File: src/rtl/seq_mult16.sv
// Sequential 16x16 shift-and-add multiplier returning (a*b) mod 2^16, plus the
// 16-bit carry-lookahead adder `circuit` that performs every partial-sum addition.

module circuit (
  input  logic [15:0] a,
  input  logic [15:0] b,
  output logic [15:0] sum
);
  // Carry-in is zero and carry-out is dropped, so the top generate bit and
  // the last group's lookahead terms are never needed.
  logic [14:0] g;
  logic [15:0] p;
  logic [15:0] c;
  logic [2:0]  gg;
  logic [2:0]  gp;
  logic [3:0]  gc;

  always_comb begin
    // NOTE: every always_comb output gets a default first so no path can infer a latch.
    c  = '0;
    gg = '0;
    gp = '0;
    gc = '0;
    g  = a[14:0] & b[14:0];
    p  = a ^ b;
    for (int j = 0; j < 3; j++) begin
      gp[j] = &p[4*j +: 4];
      gg[j] = g[4*j+3]
            | (p[4*j+3] & g[4*j+2])
            | (p[4*j+3] & p[4*j+2] & g[4*j+1])
            | (p[4*j+3] & p[4*j+2] & p[4*j+1] & g[4*j]);
    end
    for (int j = 0; j < 3; j++) begin
      gc[j+1] = gg[j] | (gp[j] & gc[j]);
    end
    for (int j = 0; j < 4; j++) begin
      c[4*j] = gc[j];
      for (int k = 1; k < 4; k++) begin
        c[4*j+k] = g[4*j+k-1] | (p[4*j+k-1] & c[4*j+k-1]);
      end
    end
    sum = p ^ c;
  end
endmodule

module seq_mult16 #(
  parameter bit EARLY_EXIT = 1'b1
) (
  input  logic        clk,
  input  logic        nrst,
  input  logic        start,
  input  logic [15:0] a,
  input  logic [15:0] b,
  output logic        busy,
  output logic        done,
  output logic [15:0] o
);
  typedef enum logic [1:0] {ST_IDLE, ST_RUN, ST_DONE} state_t;

  state_t      state, next_state;
  logic [15:0] mcand, mplier, acc;
  logic [3:0]  cnt;
  logic [15:0] add_sum;
  logic [15:0] acc_next;
  logic        accept;
  logic        last_iter;

  circuit u_add (
    .a   (acc),
    .b   (mcand),
    .sum (add_sum)
  );

  assign acc_next  = mplier[0] ? add_sum : acc;
  assign last_iter = (cnt == 4'd15) || (EARLY_EXIT && (mplier[15:1] == 15'd0));

  always_comb begin
    next_state = state;
    accept     = 1'b0;
    case (state)
      ST_IDLE: if (start) begin
        accept     = 1'b1;
        next_state = ST_RUN;
      end
      ST_RUN:  if (last_iter) next_state = ST_DONE;
      ST_DONE: begin
        accept     = start;
        next_state = start ? ST_RUN : ST_IDLE;
      end
      default: next_state = ST_IDLE;
    endcase
  end

  always_ff @(posedge clk or negedge nrst) begin
    // NOTE: sequential state uses non-blocking assignments so every flop samples pre-edge values.
    if (!nrst) begin
      state <= ST_IDLE;
      busy  <= 1'b0;
      done  <= 1'b0;
    end else begin
      state <= next_state;
      busy  <= (next_state == ST_RUN);
      done  <= (next_state == ST_DONE);
    end
  end

  always_ff @(posedge clk or negedge nrst) begin
    if (!nrst) begin
      mcand  <= '0;
      mplier <= '0;
      acc    <= '0;
      cnt    <= '0;
      o      <= '0;
    end else if (accept) begin
      mcand  <= a;
      mplier <= b;
      acc    <= '0;
      cnt    <= '0;
    end else if (state == ST_RUN) begin
      acc    <= acc_next;
      mcand  <= mcand << 1;
      mplier <= mplier >> 1;
      cnt    <= cnt + 4'd1;
      // o only moves on the final iteration, so a new start leaves the old result visible.
      if (last_iter) o <= acc_next;
    end
  end
endmodule

File: config.mk
export PLATFORM = asap7
export DESIGN_NAME = seq_mult16
export DESIGN_NICKNAME = d
export VERILOG_FILES = /design/src/rtl/seq_mult16.sv
export SDC_FILE = /design/constraint.sdc
export NUM_CORES = 1
export LEC_CHECK = 0
export BUFFER_PORTS_ARGS = -buffer_cell BUFx2_ASAP7_75t_R
export CAP_MARGIN = 20
export CORE_ASPECT_RATIO = 2
export CORE_MARGIN = 1
export CORE_UTILIZATION = 45
export CORNER = TC
export CTS_BUF_LIST = BUFx4_ASAP7_75t_R BUFx8_ASAP7_75t_R
export DETAILED_ROUTE_END_ITERATION = 7
export GPL_ROUTABILITY_DRIVEN = 0
export GPL_TIMING_DRIVEN = 0
export PLACE_DENSITY = 0.76
export SETUP_SLACK_MARGIN = 5.0
export SLEW_MARGIN = 20
export SYNTH_ARGS = -nofsm -noshare
export SYNTH_HDL_FRONTEND = slang
export SYNTH_HIERARCHICAL = 1
export SYNTH_MINIMUM_KEEP_SIZE = 0
export SYNTH_SLANG_ARGS = --single-unit
File: constraint.sdc
# times in ps, capacitances in fF
create_clock -name clk -period 410 [get_ports clk]
set_clock_uncertainty 20 [all_clocks]
set_input_delay 20.5 -clock clk [delete_from_list [all_inputs] [get_ports clk]]
set_output_delay 20.5 -clock clk [all_outputs]
set_load 2 [all_outputs]
==> key figures, run 1 <==
Global route
  • Largest net degree at the start of global routing: 67
  • First-pass GRT wire length: 2.08 mm
  • Vias in the first global route: 4564
  • Total global routing overflow: 0
  • Total Routing Usage GR: 0.0906

Logic synthesis
  • Adder-cell share of the synthesized area: 0.0456
  • Area leader, netlist: DFFASRHQNx1
  • Synth Warn #: 33
  • Ys flop type: DFFASRHQNx1
  • Register bit total from synthesis: 70
  • Post-synthesis async set-or-reset flop share: 1.00
  • Compound-Gate Fraction of Synth Area: 0.273
  • Largest family of logic cells by synthesized area: compound AO/OA/AOI/OAI gates
  • Synth Cell Area: 57.9 um^2
  • Seq/Total Area, Yosys: 0.458
  • Post-Syn Area per Cell: 0.144 um^2
  • Largest cells by area after synthesis: DFFASRHQNx1, AO32x1, AO21x1, INVx1, FAx1
  • Simple-gate share of the synthesized area: 0.0791
  • Post-Synthesis Cells: 403
  • Synth cell types: 33
  • Synth top area share: 0.458
  • Xor and xnor area share after synthesis: 0.0426

Min path
  • Worst hold path class: in -> reg
  • Hold path depth: 5

Placed design
  • HPWL after DPL: 918 um
  • DP Area: 68.2 um^2
  • Input/output buffers: 52

Final layout
  • Fill count: 620
  • Nets: 676
  • Antenna diode count: 0
  • Final instance area: 77.8 um^2
  • Area grow syn2layout: 34.3%
  • Register area: 26.5 um^2
  • Proportion of layout cells with a drive suffix above 1: 0.404
  • Area of the multi-input gates: 25.5 um^2

Floorplanning
  • Die area: 181 um^2
  • Die W: 10.0 um
  • Die height: 18.0 um
  • Site Rows: 59
  • Initial Util: 0.455
  • # IOs: 53
  • Core area: 127 um^2

Clock tree
  • Cts bufs inserted: 9
  • Sink Count: 70
  • Worst-Skew Late Latency: 63 ps
  • Clk buf depth: 2
  • Worst-path clk slew: 15 ps
  • Htree depth: 3
  • CTS root buffer: BUFx4
  • CTS tree: done

STA
  • Max_slew headroom: 0.613
  • Tightest Pin Transition: 124 ps
  • RSZ-0062 raised after global routing: true
  • Final setup viols: 9
  • Final period utilization: 1.11
  • Max Slew Vio Count: 0
  • Final worst setup slack: -46.3 ps
  • Final Hold Viols: 0
  • Hold slack: 7.93 ps
  • Minimum clock period: 456 ps
  • Fmax achieved: 2190 MHz

Worst setup path
  • Crit end category: flop
  • CP arrival: 479 ps
  • WS Path Type: reg -> reg
  • Crit path largest cell delay: 66 ps
  • Worst path most repeated cell: FAx1
  • Startpoint Class: flop
  • WP depth: 14
  • Crit path max-delay family: compound AO/OA/AOI/OAI gates
  • Critical Path RT: 432 ps
  • Slowest-stage cell, CP: DFFASRHQNx1
  • Cell Chain, Critical Path: INVx2 > XOR2x1 > AND4x2 > AND2x2 > AO211x2 > FAx1 > INVx1 > FAx1 > FAx1 > XNOR2x2 > NOR2x1 > AO21x1 > OA211x2 > AOI21x1
  • R2R cell count: 14
  • Buf/Inv on CP: 2
  • R2r setup slk: -46 ps
  • CP max FO: 3

Routing
  • DRT iter0 DRCs: 108
  • Vias: 4675
  • Post-detailed-routing wire length: 1.29 mm
  • Vias/cell: 6.22
  • Residual DRC: 0
  • First-pass iteration count of the detailed router: 4
  • Routed len/inst: 1.72 um
  • Routed Antenna Nets: 0

Outcome
  • Failing checks: setup timing
  • Status: complete, but fails checks

Power and ir drop
  • Maximum vdd drop: 0.00431 V
  • Power Density: 17200 nW/um^2
  • Leakage: 52.5 nW

Flow run
  • Max cap viols: 0
## per-layer routing
| metal | vias to the layer above | global-route usage | wire, um |
|---|---|---|---|
| M1 | 1742 | - | - |
| M4 | 47 | 0.0213 | 106 |
| M6 | 0 | 0 | 0 |
| M7 | - | 0 | 0 |
| M3 | 320 | 0.228 | 789 |
| M2 | 2566 | 0.151 | 353 |
| M5 | 0 | 0.0328 | 44 |
## cells in the mapped netlist, drive strengths merged, types with 2 or more instances
cell and n:
NAND2 4, MAJ 3, AND4 6, FA 11, DFFASRHQN 70, BUF 25, OA21 5, AO211 2
AO32 45, AO21 50, AO22 2, INV 86, OAI21 4, NOR2 19, AND2 7, XOR2 11
AOI21 17, OA211 19, AND3 4, OR3 4, XNOR2 4
## kinds of logic after synthesis
| kind of cell | Yosys count |
|---|---|
| other cells | 1 |
| compound gates | 146 |
| flops | 70 |
| buf+inv | 111 |
| xor+xnor | 15 |
| simple gates | 46 |
| fa+ha+maj | 14 |
## sequential cells by signal (all words and copies together), names as in the netlist
| name | count |
|---|---|
| mplier | 16 |
| cnt | 4 |
| mcand | 16 |
| done | 1 |
| acc | 16 |
| busy | 1 |
| o | 16 |
## tightest hold or removal path, cell delays in order
cell	delay, ps
BUFx2	15
BUFx2	17
BUFx2	17
AO32x1	18
AO21x1	18
## stage by stage
stage          setup WS (ps)  setup TNS, ps  power [W]  instances  utilization
2_1_floorplan          -39.2           -182    0.00101        472            -
3_3_place_gp           -56.1           -328    0.00110        642        0.536
3_5_place_dp           -65.0           -378    0.00112        642        0.536
4_1_cts                -49.0           -245    0.00132        743        0.605
5_1_grt                -59.5           -391    0.00139        752        0.611
6_report               -46.3           -288    0.00134        752        0.611
## power breakdown
group | total (W) | internal [W] | switching (W)
sequential | 0.000402 | 0.000336 | 0.0000659
clock | 0.000171 | 0.0000997 | 0.0000715
combinational | 0.000768 | 0.000372 | 0.000396
total | 0.00134 | 0.000808 | 0.000533
## final timing paths
kind | from | end
worst max-delay path | acc[7] | o[15]
worst min-delay path | b[9] | mplier[9]
worst max register to register | acc[7] | o[15]
worst min register to register | o[11] | o[11]
max in group asynchronous | nrst | o[8]
min in group asynchronous | nrst | acc[11]
## final cells by class
cell class,count,share of cell area
Clock buffer,14,0.0277
Sequential cell,70,0.341
Multi-Input combinational cell,221,0.328
Tie cell,70,0.0394
Clock inverter,1,0.000750
Tap cell,118,0.0442
Timing Repair Buffer,148,0.143
Buffer,24,0.0246
Inverter,86,0.0512
## repair_timing
action,CTS,global route
pin swaps,9,7
hold buffers,79,1
endpoints found under the hold margin,103,1
setup endpoints to repair,13,12
setup buffers,8,8
## cell usage in the layout, fill, tap and decap left out, drive strengths merged
| master | netlist | final |
|---|---|---|
| AO32 | 45 | 45 |
| TIEHI | 1 | 70 |
| XNOR2 | 4 | 4 |
| OR2 | 1 | 1 |
| AO221 | 1 | 1 |
| INV | 86 | 87 |
| AND4 | 6 | 6 |
| FA | 11 | 11 |
| AND5 | 1 | 1 |
| AND2 | 7 | 7 |
| DFFASRHQN | 70 | 70 |
| AOI21 | 17 | 17 |
| AO22 | 2 | 2 |
| NAND2 | 4 | 4 |
| XOR2 | 11 | 11 |
| MAJ | 3 | 3 |
| AND3 | 4 | 4 |
| OA22 | 1 | 1 |
| AO21 | 50 | 50 |
| AO211 | 2 | 2 |
| NOR2 | 19 | 19 |
| OA21 | 5 | 5 |
| OR3 | 4 | 4 |
| OA211 | 19 | 19 |
| OAI21 | 4 | 4 |
| BUF | 25 | 186 |
Power figures use the tool's default switching activity.
==> inputs of run 2 (changes only) <==
PLACE_DENSITY = 0.74   (was 0.76)
clock period = 450 ps   (was 410 ps; I/O delays follow)
==> run 2 against run 1 <==
  * Clock power down 9%
  * Die area unchanged
  * Highest routed layer unchanged
  * Via count is 1.7% lower
  * The run still ends with setup timing unresolved
  * Count of clock-buffer cells in the layout did not move
  * Core utilization fell by 0.69 points
  * Combinational power is 11% lower
  * Final area is 1.1% lower
  * Register-to-register slack better by 39 ps
==> key figures, run 2 (synthesized netlist as in run 1, its figures left out) <==
Worst setup path
  • Startpoint Class: flop (unchanged)
  • Cell Chain, Critical Path: INVx2 > XOR2x1 > AND5x2 > OA21x2 > AO211x2 > FAx1 > INVx1 > FAx1 > FAx1 > XNOR2x2 > NOR2x1 > AO21x1 > OA211x2 > AOI21x1 (was INVx2 > XOR2x1 > AND4x2 > AND2x2 > AO211x2 > FAx1 > INVx1 > FAx1 > FAx1 > XNOR2x2 > NOR2x1 > AO21x1 > OA211x2 > AOI21x1)
  • R2r startpoint: acc[6] (was acc[7])
  • Crit path largest cell delay: 66 ps (about the same)
  • CP arrival: 480 ps (was 479 ps)
  • R2R cell count: 14 (unchanged)
  • WS Path Type: reg -> reg (unchanged)
  • Worst path most repeated cell: FAx1 (unchanged)
  • Slowest-stage cell, CP: DFFASRHQNx1 (unchanged)
  • Critical Path RT: 472 ps (was 432 ps)
  • R2r setup slk: -7 ps (was -46 ps)
  • CP max FO: 5 (was 3)
  • Crit end category: flop (unchanged)
  • FF-to-FF End: o[15] (unchanged)

Routing
  • M2 WL: 359 um (was 353 um)
  • Residual DRC: 0 (unchanged)
  • DRT iter0 DRCs: 75 (was 108)
  • Post-detailed-routing wire length: 1.26 mm (was 1.29 mm)
  • First-pass iteration count of the detailed router: 4 (unchanged)
  • Routed Antenna Nets: 0 (unchanged)
  • Routed len/inst: 1.70 um (was 1.72 um)
  • Vias: 4596 (was 4675)
  • DR WL M3: 759 um (was 789 um)
  • Vias/cell: 6.19 (was 6.22)
  • M4 wire len: 88 um (was 106 um)

Final layout
  • Fill count: 622 (was 620)
  • Nets: 667 (was 676)
  • Area of the multi-input gates: 25.5 um^2 (unchanged)
  • Commonest non-fill, non-tap cell in the layout: BUFx2 (unchanged)
  • Antenna diode count: 0 (unchanged)
  • Proportion of layout cells with a drive suffix above 1: 0.394 (was 0.404)
  • Register area: 26.5 um^2 (unchanged)
  • Area grow syn2layout: 32.8% (was 34.3%)
  • Commonest non-fill, non-tap cells in the layout: BUFx2, INVx1, DFFASRHQNx1, TIEHIx1, AO21x1 (unchanged)
  • Final instance area: 76.9 um^2 (was 77.8 um^2)

Min path
  • Hold Path Sink: mplier[15] (was mplier[9])
  • Hold Crit Start: start (was b[9])
  • Hold path depth: 4 (was 5)
  • Worst hold path class: in -> reg (unchanged)

Power and ir drop
  • Maximum vdd drop: 0.00354 V (was 0.00431 V)
  • Leakage: 51.2 nW (was 52.5 nW)
  • Power Density: 15700 nW/um^2 (was 17200 nW/um^2)

STA
  • Final period utilization: 1.02 (was 1.11)
  • Hold slack: 4.01 ps (was 7.93 ps)
  • Final Hold Viols: 0 (unchanged)
  • Tightest Pin Transition: 214 ps (was 124 ps)
  • Final setup viols: 4 (was 9)
  • RSZ-0062 raised after global routing: true (unchanged)
  • Max Slew Vio Count: 0 (unchanged)
  • Fmax achieved: 2190 MHz (about the same)
  • Max_slew headroom: 0.333 (was 0.613)
  • Setup tns final: -17.5 ps (was -288 ps)
  • Minimum clock period: 457 ps (was 456 ps)
  • Final worst setup slack: -7.31 ps (was -46.3 ps)

Outcome
  • Failing checks: setup timing (unchanged)
  • Status: complete, but fails checks (unchanged)

Global route
  • First-pass GRT wire length: 2.05 mm (was 2.08 mm)
  • Largest net degree at the start of global routing: 47 (was 67)
  • Total global routing overflow: 0 (unchanged)
  • Vias in the first global route: 4466 (was 4564)
  • Total Routing Usage GR: 0.0893 (was 0.0906)

Clock tree
  • Clk buf depth: 2 (unchanged)
  • CTS root buffer: BUFx4 (unchanged)
  • Sink Count: 70 (unchanged)
  • Worst-path clk slew: 16 ps (was 15 ps)
  • CTS tree: done (unchanged)
  • Worst-Skew Late Latency: 63 ps (about the same)
  • Htree depth: 3 (unchanged)
  • Cts bufs inserted: 9 (unchanged)

Placed design
  • Post-Place Setup Slack: -25.1 ps (was -65.0 ps)
  • HPWL after DPL: 938 um (was 918 um)
  • DP Area: 68.2 um^2 (unchanged)
  • Input/output buffers: 52 (unchanged)

Floorplanning
  • Initial Util: 0.455 (unchanged)
  • Die W: 10.0 um (unchanged)
  • Die area: 181 um^2 (unchanged)
  • Core area: 127 um^2 (unchanged)
  • Die height: 18.0 um (unchanged)
  • # IOs: 53 (unchanged)
  • Site Rows: 59 (unchanged)

Flow run
  • Max cap viols: 0 (unchanged)
==> run 2: metal layers <==
| metal | track usage | part of all wire | vias up |
|---|---|---|---|
| M1 | - | - | 1725 |
| M2 | 0.148 | 0.28 | 2567 |
| M3 | 0.221 | 0.60 | 260 |
| M4 | 0.0223 | 0.070 | 44 |
| M5 | 0.0378 | 0.045 | 0 |
| M6 | 0 | 0 | 0 |
| M7 | 0 | 0 | - |
==> run 2: how the worst max path moves through the flow <==
| stage | start | to | slack [ps] |
|---|---|---|---|
| after floorplan | mcand[0] | o[11] | 0.8 |
| after global placement | mcand[0] | o[10] | -17 |
| after detailed placement | mcand[0] | o[10] | -25 |
| after CTS | acc[7] | o[15] | -9 |
| after global routing | acc[7] | o[15] | -20 |
| final | acc[6] | o[15] | -7 |
==> run 2: power by group <==
| part | internal (W) | total (W) | switching [W] |
|---|---|---|---|
| combinational | 0.000331 | 0.000687 | 0.000356 |
| sequential | 0.000306 | 0.000366 | 0.0000596 |
| clock | 0.0000908 | 0.000155 | 0.0000644 |
==> run 2: layout make-up <==
type / instances / area share
Inverter: 86 / 0.0516
Clock buffer: 14 / 0.0281
Multi-Input combinational cell: 221 / 0.332
Clock inverter: 1 / 0.000758
Tap cell: 118 / 0.0447
Buffer: 24 / 0.0248
Tie cell: 70 / 0.0398
Timing Repair Buffer: 139 / 0.134
Sequential cell: 70 / 0.345
==> run 2: stage by stage <==
stage,total power (W),utilization,std cells
4_1_cts,0.00120,0.602,740
6_report,0.00121,0.604,743
2_1_floorplan,0.000917,-,472
3_5_place_dp,0.00102,0.536,642
5_1_grt,0.00125,0.604,743
3_3_place_gp,0.00101,0.536,642
==> run 2: critical path: cells and delay by family, from the launching register on <==
kind / cells / cell delay [ps]
AND/OR/NAND/NOR: 2 / 53
flip-flops: 1 / 66
adder cells (fa/ha/maj): 3 / 74
AO/OA/AOI/OAI: 5 / 120
XOR/XNOR: 2 / 62
buffers and inverters: 2 / 40
==> run 2: timing repair <==
action                                 CTS  global route
pin swaps                                9            11
setup endpoints to repair                4             5
hold buffers                            78             0
endpoints found under the hold margin  103             0
resized for setup                       10             1
cloned                                   0             0
setup buffers                            6             3
==> inputs of run 3 (changes only) <==
CORE_ASPECT_RATIO = 1.4   (was 2)
==> run 3 against run 2 <==
  * The run still ends with setup timing unresolved
  * Core utilization is 0.56 points lower
  * Die area down 1.2%
  * Routed wire length fell by 6.6%
  * Sequential power is essentially flat
  * Global-route usage shrank 0.40 points
  * Largest cell class unchanged
  * Clock power decreased by 22%
==> key figures, run 3 (synthesized netlist as in run 1, its figures left out) <==
Routing
  • Routed Antenna Nets: 0 (unchanged)
  • Post-detailed-routing wire length: 1.18 mm (was 1.26 mm)
  • DRT iter0 DRCs: 95 (was 75)
  • Vias/cell: 6.22 (was 6.19)
  • Vias: 4490 (was 4596)
  • Residual DRC: 0 (unchanged)
  • Routed len/inst: 1.63 um (was 1.70 um)
  • First-pass iteration count of the detailed router: 3 (was 4)

Floorplanning
  • Core area: 126 um^2 (was 127 um^2)
  • Die W: 11.6 um (was 10.0 um)
  • Initial Util: 0.458 (was 0.455)
  • Site Rows: 49 (was 59)
  • Die height: 15.4 um (was 18.0 um)
  • # IOs: 53 (unchanged)
  • Die area: 179 um^2 (was 181 um^2)

Min path
  • Worst hold path class: in -> reg (unchanged)
  • Hold Crit Start: start (unchanged)

Clock tree
  • Worst-Skew Late Latency: 63 ps (about the same)
  • CTS root buffer: BUFx4 (unchanged)
  • Sink Count: 70 (unchanged)
  • Worst-path clk slew: 22 ps (was 16 ps)
  • Cts bufs inserted: 9 (unchanged)
  • CTS tree: done (unchanged)
  • Htree depth: 3 (unchanged)
  • Clk buf depth: 2 (unchanged)

Power and ir drop
  • Net Sw Frac: 0.407 (was 0.398)
  • Leakage: 50.0 nW (was 51.2 nW)
  • Maximum vdd drop: 0.00333 V (was 0.00354 V)
  • Reg power frac: 0.312 (was 0.303)
  • P_int: 0.000690 W (was 0.000727 W)
  • Combinational power share: 0.585 (was 0.569)
  • Clock network power share: 0.103 (was 0.129)
  • Power Density: 15400 nW/um^2 (was 15700 nW/um^2)
  • P_sw: 0.000475 W (was 0.000480 W)

Final layout
  • Proportion of layout cells with a drive suffix above 1: 0.397 (was 0.394)
  • Area grow syn2layout: 30.7% (was 32.8%)
  • Commonest non-fill, non-tap cell in the layout: BUFx2 (unchanged)
  • Antenna diode count: 0 (unchanged)
  • Final instance area: 75.7 um^2 (was 76.9 um^2)
  • Nets: 665 (was 667)
  • Commonest non-fill, non-tap cells in the layout: BUFx2, DFFASRHQNx1, TIEHIx1 (was BUFx2, INVx1, DFFASRHQNx1, TIEHIx1, AO21x1)

Worst setup path
  • R2r setup slk: -14 ps (was -7 ps)
  • CP max FO: 4 (was 5)
  • Startpoint Class: flop (unchanged)
  • Worst setup path startpoint: acc[5] (was acc[6])
  • Crit path max-delay family: compound AO/OA/AOI/OAI gates (unchanged)
  • CP arrival: 488 ps (was 480 ps)
  • Worst path most repeated cell: FAx1 (unchanged)
  • Buf/Inv on CP: 2 (unchanged)
  • Critical path destination: o[14] (was o[15])
  • Crit path largest cell delay: 65 ps (was 66 ps)
  • FF-to-FF End: o[14] (was o[15])
  • WS Path Type: reg -> reg (unchanged)
  • Cell Chain, Critical Path: INVx2 > OA211x2 > OA22x2 > OA21x2 > AO211x2 > FAx1 > INVx1 > FAx1 > FAx1 > NOR2x1 > AO21x1 > OA211x2 > AOI21x1 (was INVx2 > XOR2x1 > AND5x2 > OA21x2 > AO211x2 > FAx1 > INVx1 > FAx1 > FAx1 > XNOR2x2 > NOR2x1 > AO21x1 > OA211x2 > AOI21x1)
  • Slowest-stage cell, CP: FAx1 (was DFFASRHQNx1)
  • Crit end category: flop (unchanged)
  • R2R cell count: 13 (was 14)
  • Critical Path RT: 474 ps (was 472 ps)
  • WP depth: 13 (was 14)
  • R2r startpoint: acc[5] (was acc[6])

Global route
  • First-pass GRT wire length: 2.01 mm (was 2.05 mm)
  • Largest net degree at the start of global routing: 69 (was 47)
  • Grt M4 use: 0.0221 (was 0.0223)
  • Vias in the first global route: 4499 (was 4466)
  • GR peak layer: M3 (unchanged)
  • Total Routing Usage GR: 0.0853 (was 0.0893)
  • M3 usage: 0.192 (was 0.221)
  • M2 Use GR: 0.169 (was 0.148)
  • Total global routing overflow: 0 (unchanged)

STA
  • Max Slew Vio Count: 0 (unchanged)
  • Setup tns final: -39.2 ps (was -17.5 ps)
  • Tightest Pin Transition: 95.1 ps (was 214 ps)
  • Final period utilization: 1.03 (was 1.02)
  • Fmax achieved: 2160 MHz (was 2190 MHz)
  • Final Hold Viols: 0 (unchanged)
  • Max_slew headroom: 0.703 (was 0.333)
  • RSZ-0062 raised after global routing: true (unchanged)
  • Final worst setup slack: -13.6 ps (was -7.31 ps)
  • Minimum clock period: 464 ps (was 457 ps)
  • Final setup viols: 4 (unchanged)

Outcome
  • Status: complete, but fails checks (unchanged)
  • Failing checks: setup timing (unchanged)

Placed design
  • HPWL after DPL: 856 um (was 938 um)
  • DP Area: 67.6 um^2 (was 68.2 um^2)
  • Input/output buffers: 52 (unchanged)

Flow run
  • Max cap viols: 0 (unchanged)
## run 3: changes by cell type in the layout (fill, tap and decap cells not counted), sizes merged
cell	previous run	this run
BUF	177	173
INV	87	90
## run 3: area by class of cell
class / count / area [um^2]
Inverter: 86 / 4.01
Buffer: 24 / 1.91
Sequential cell: 70 / 26.5
Timing Repair Buffer: 137 / 10.2
Fill cell: 656 / 50.8
Multi-Input combinational cell: 221 / 25.5
Tap cell: 98 / 2.86
Clock inverter: 4 / 0.248
Clock buffer: 12 / 1.37
Tie cell: 70 / 3.06
## run 3: repair_timing
item,in CTS,in global routing
pin swaps,8,3
hold buffers,79,0
endpoints found under the hold margin,103,0
setup buffers,6,0
endpoints found under the setup margin,5,5
## run 3: how the worst min path moves through the flow
stage | end | slack [ps] | cells past startpoint
after detailed placement | mplier[14] | 28 | 3
after global routing | mplier[15] | 0.1 | 4
after global placement | mplier[14] | 28 | 3
after CTS | mplier[15] | 1 | 4
after floorplan | acc[0] | -19 | 0
final | mplier[15] | 3 | 4
## run 3: layer usage
metal | vias to the layer above | wire (um)
M5 | 0 | 39
M1 | 1723 | -
M3 | 251 | 662
M4 | 42 | 102
M6 | 0 | 0
M2 | 2474 | 374
M7 | - | 0
## run 3: power by group through the flow
| stage | clock, W | sequential [W] | combinational (W) |
|---|---|---|---|
| 3_5_place_dp | 0 | 0.000366 | 0.000651 |
| 6_report | 0.000121 | 0.000363 | 0.000681 |
| 3_3_place_gp | 0 | 0.000365 | 0.000639 |
| 2_1_floorplan | 0 | 0.000358 | 0.000559 |
| 5_1_grt | 0.000128 | 0.000369 | 0.000717 |
| 4_1_cts | 0.000122 | 0.000364 | 0.000677 |
## run 3: through the flow
step	hold slack [ps]	setup slack [ps]	util	total power (W)	std cells
5_1_grt	0.114	-26.1	0.599	0.00121	722
4_1_cts	1.09	-10.7	0.598	0.00116	722
6_report	2.62	-13.6	0.599	0.00117	722
2_1_floorplan	-18.7	0.790	-	0.000917	472
3_3_place_gp	28.1	-14.4	0.535	0.00100	622
3_5_place_dp	28.1	-22.7	0.535	0.00102	622
## run 3: worst register-to-register path, stage delays in order, from the launching register on
cell and delay [ps]:
DFFASRHQNx1 64, INVx2 19, OA211x2 41, OA22x2 28, OA21x2 25, AO211x2 25, FAx1 21, INVx1 17
FAx1 32, FAx1 66, NOR2x1 17, AO21x1 23, OA211x2 36, AOI21x1 13
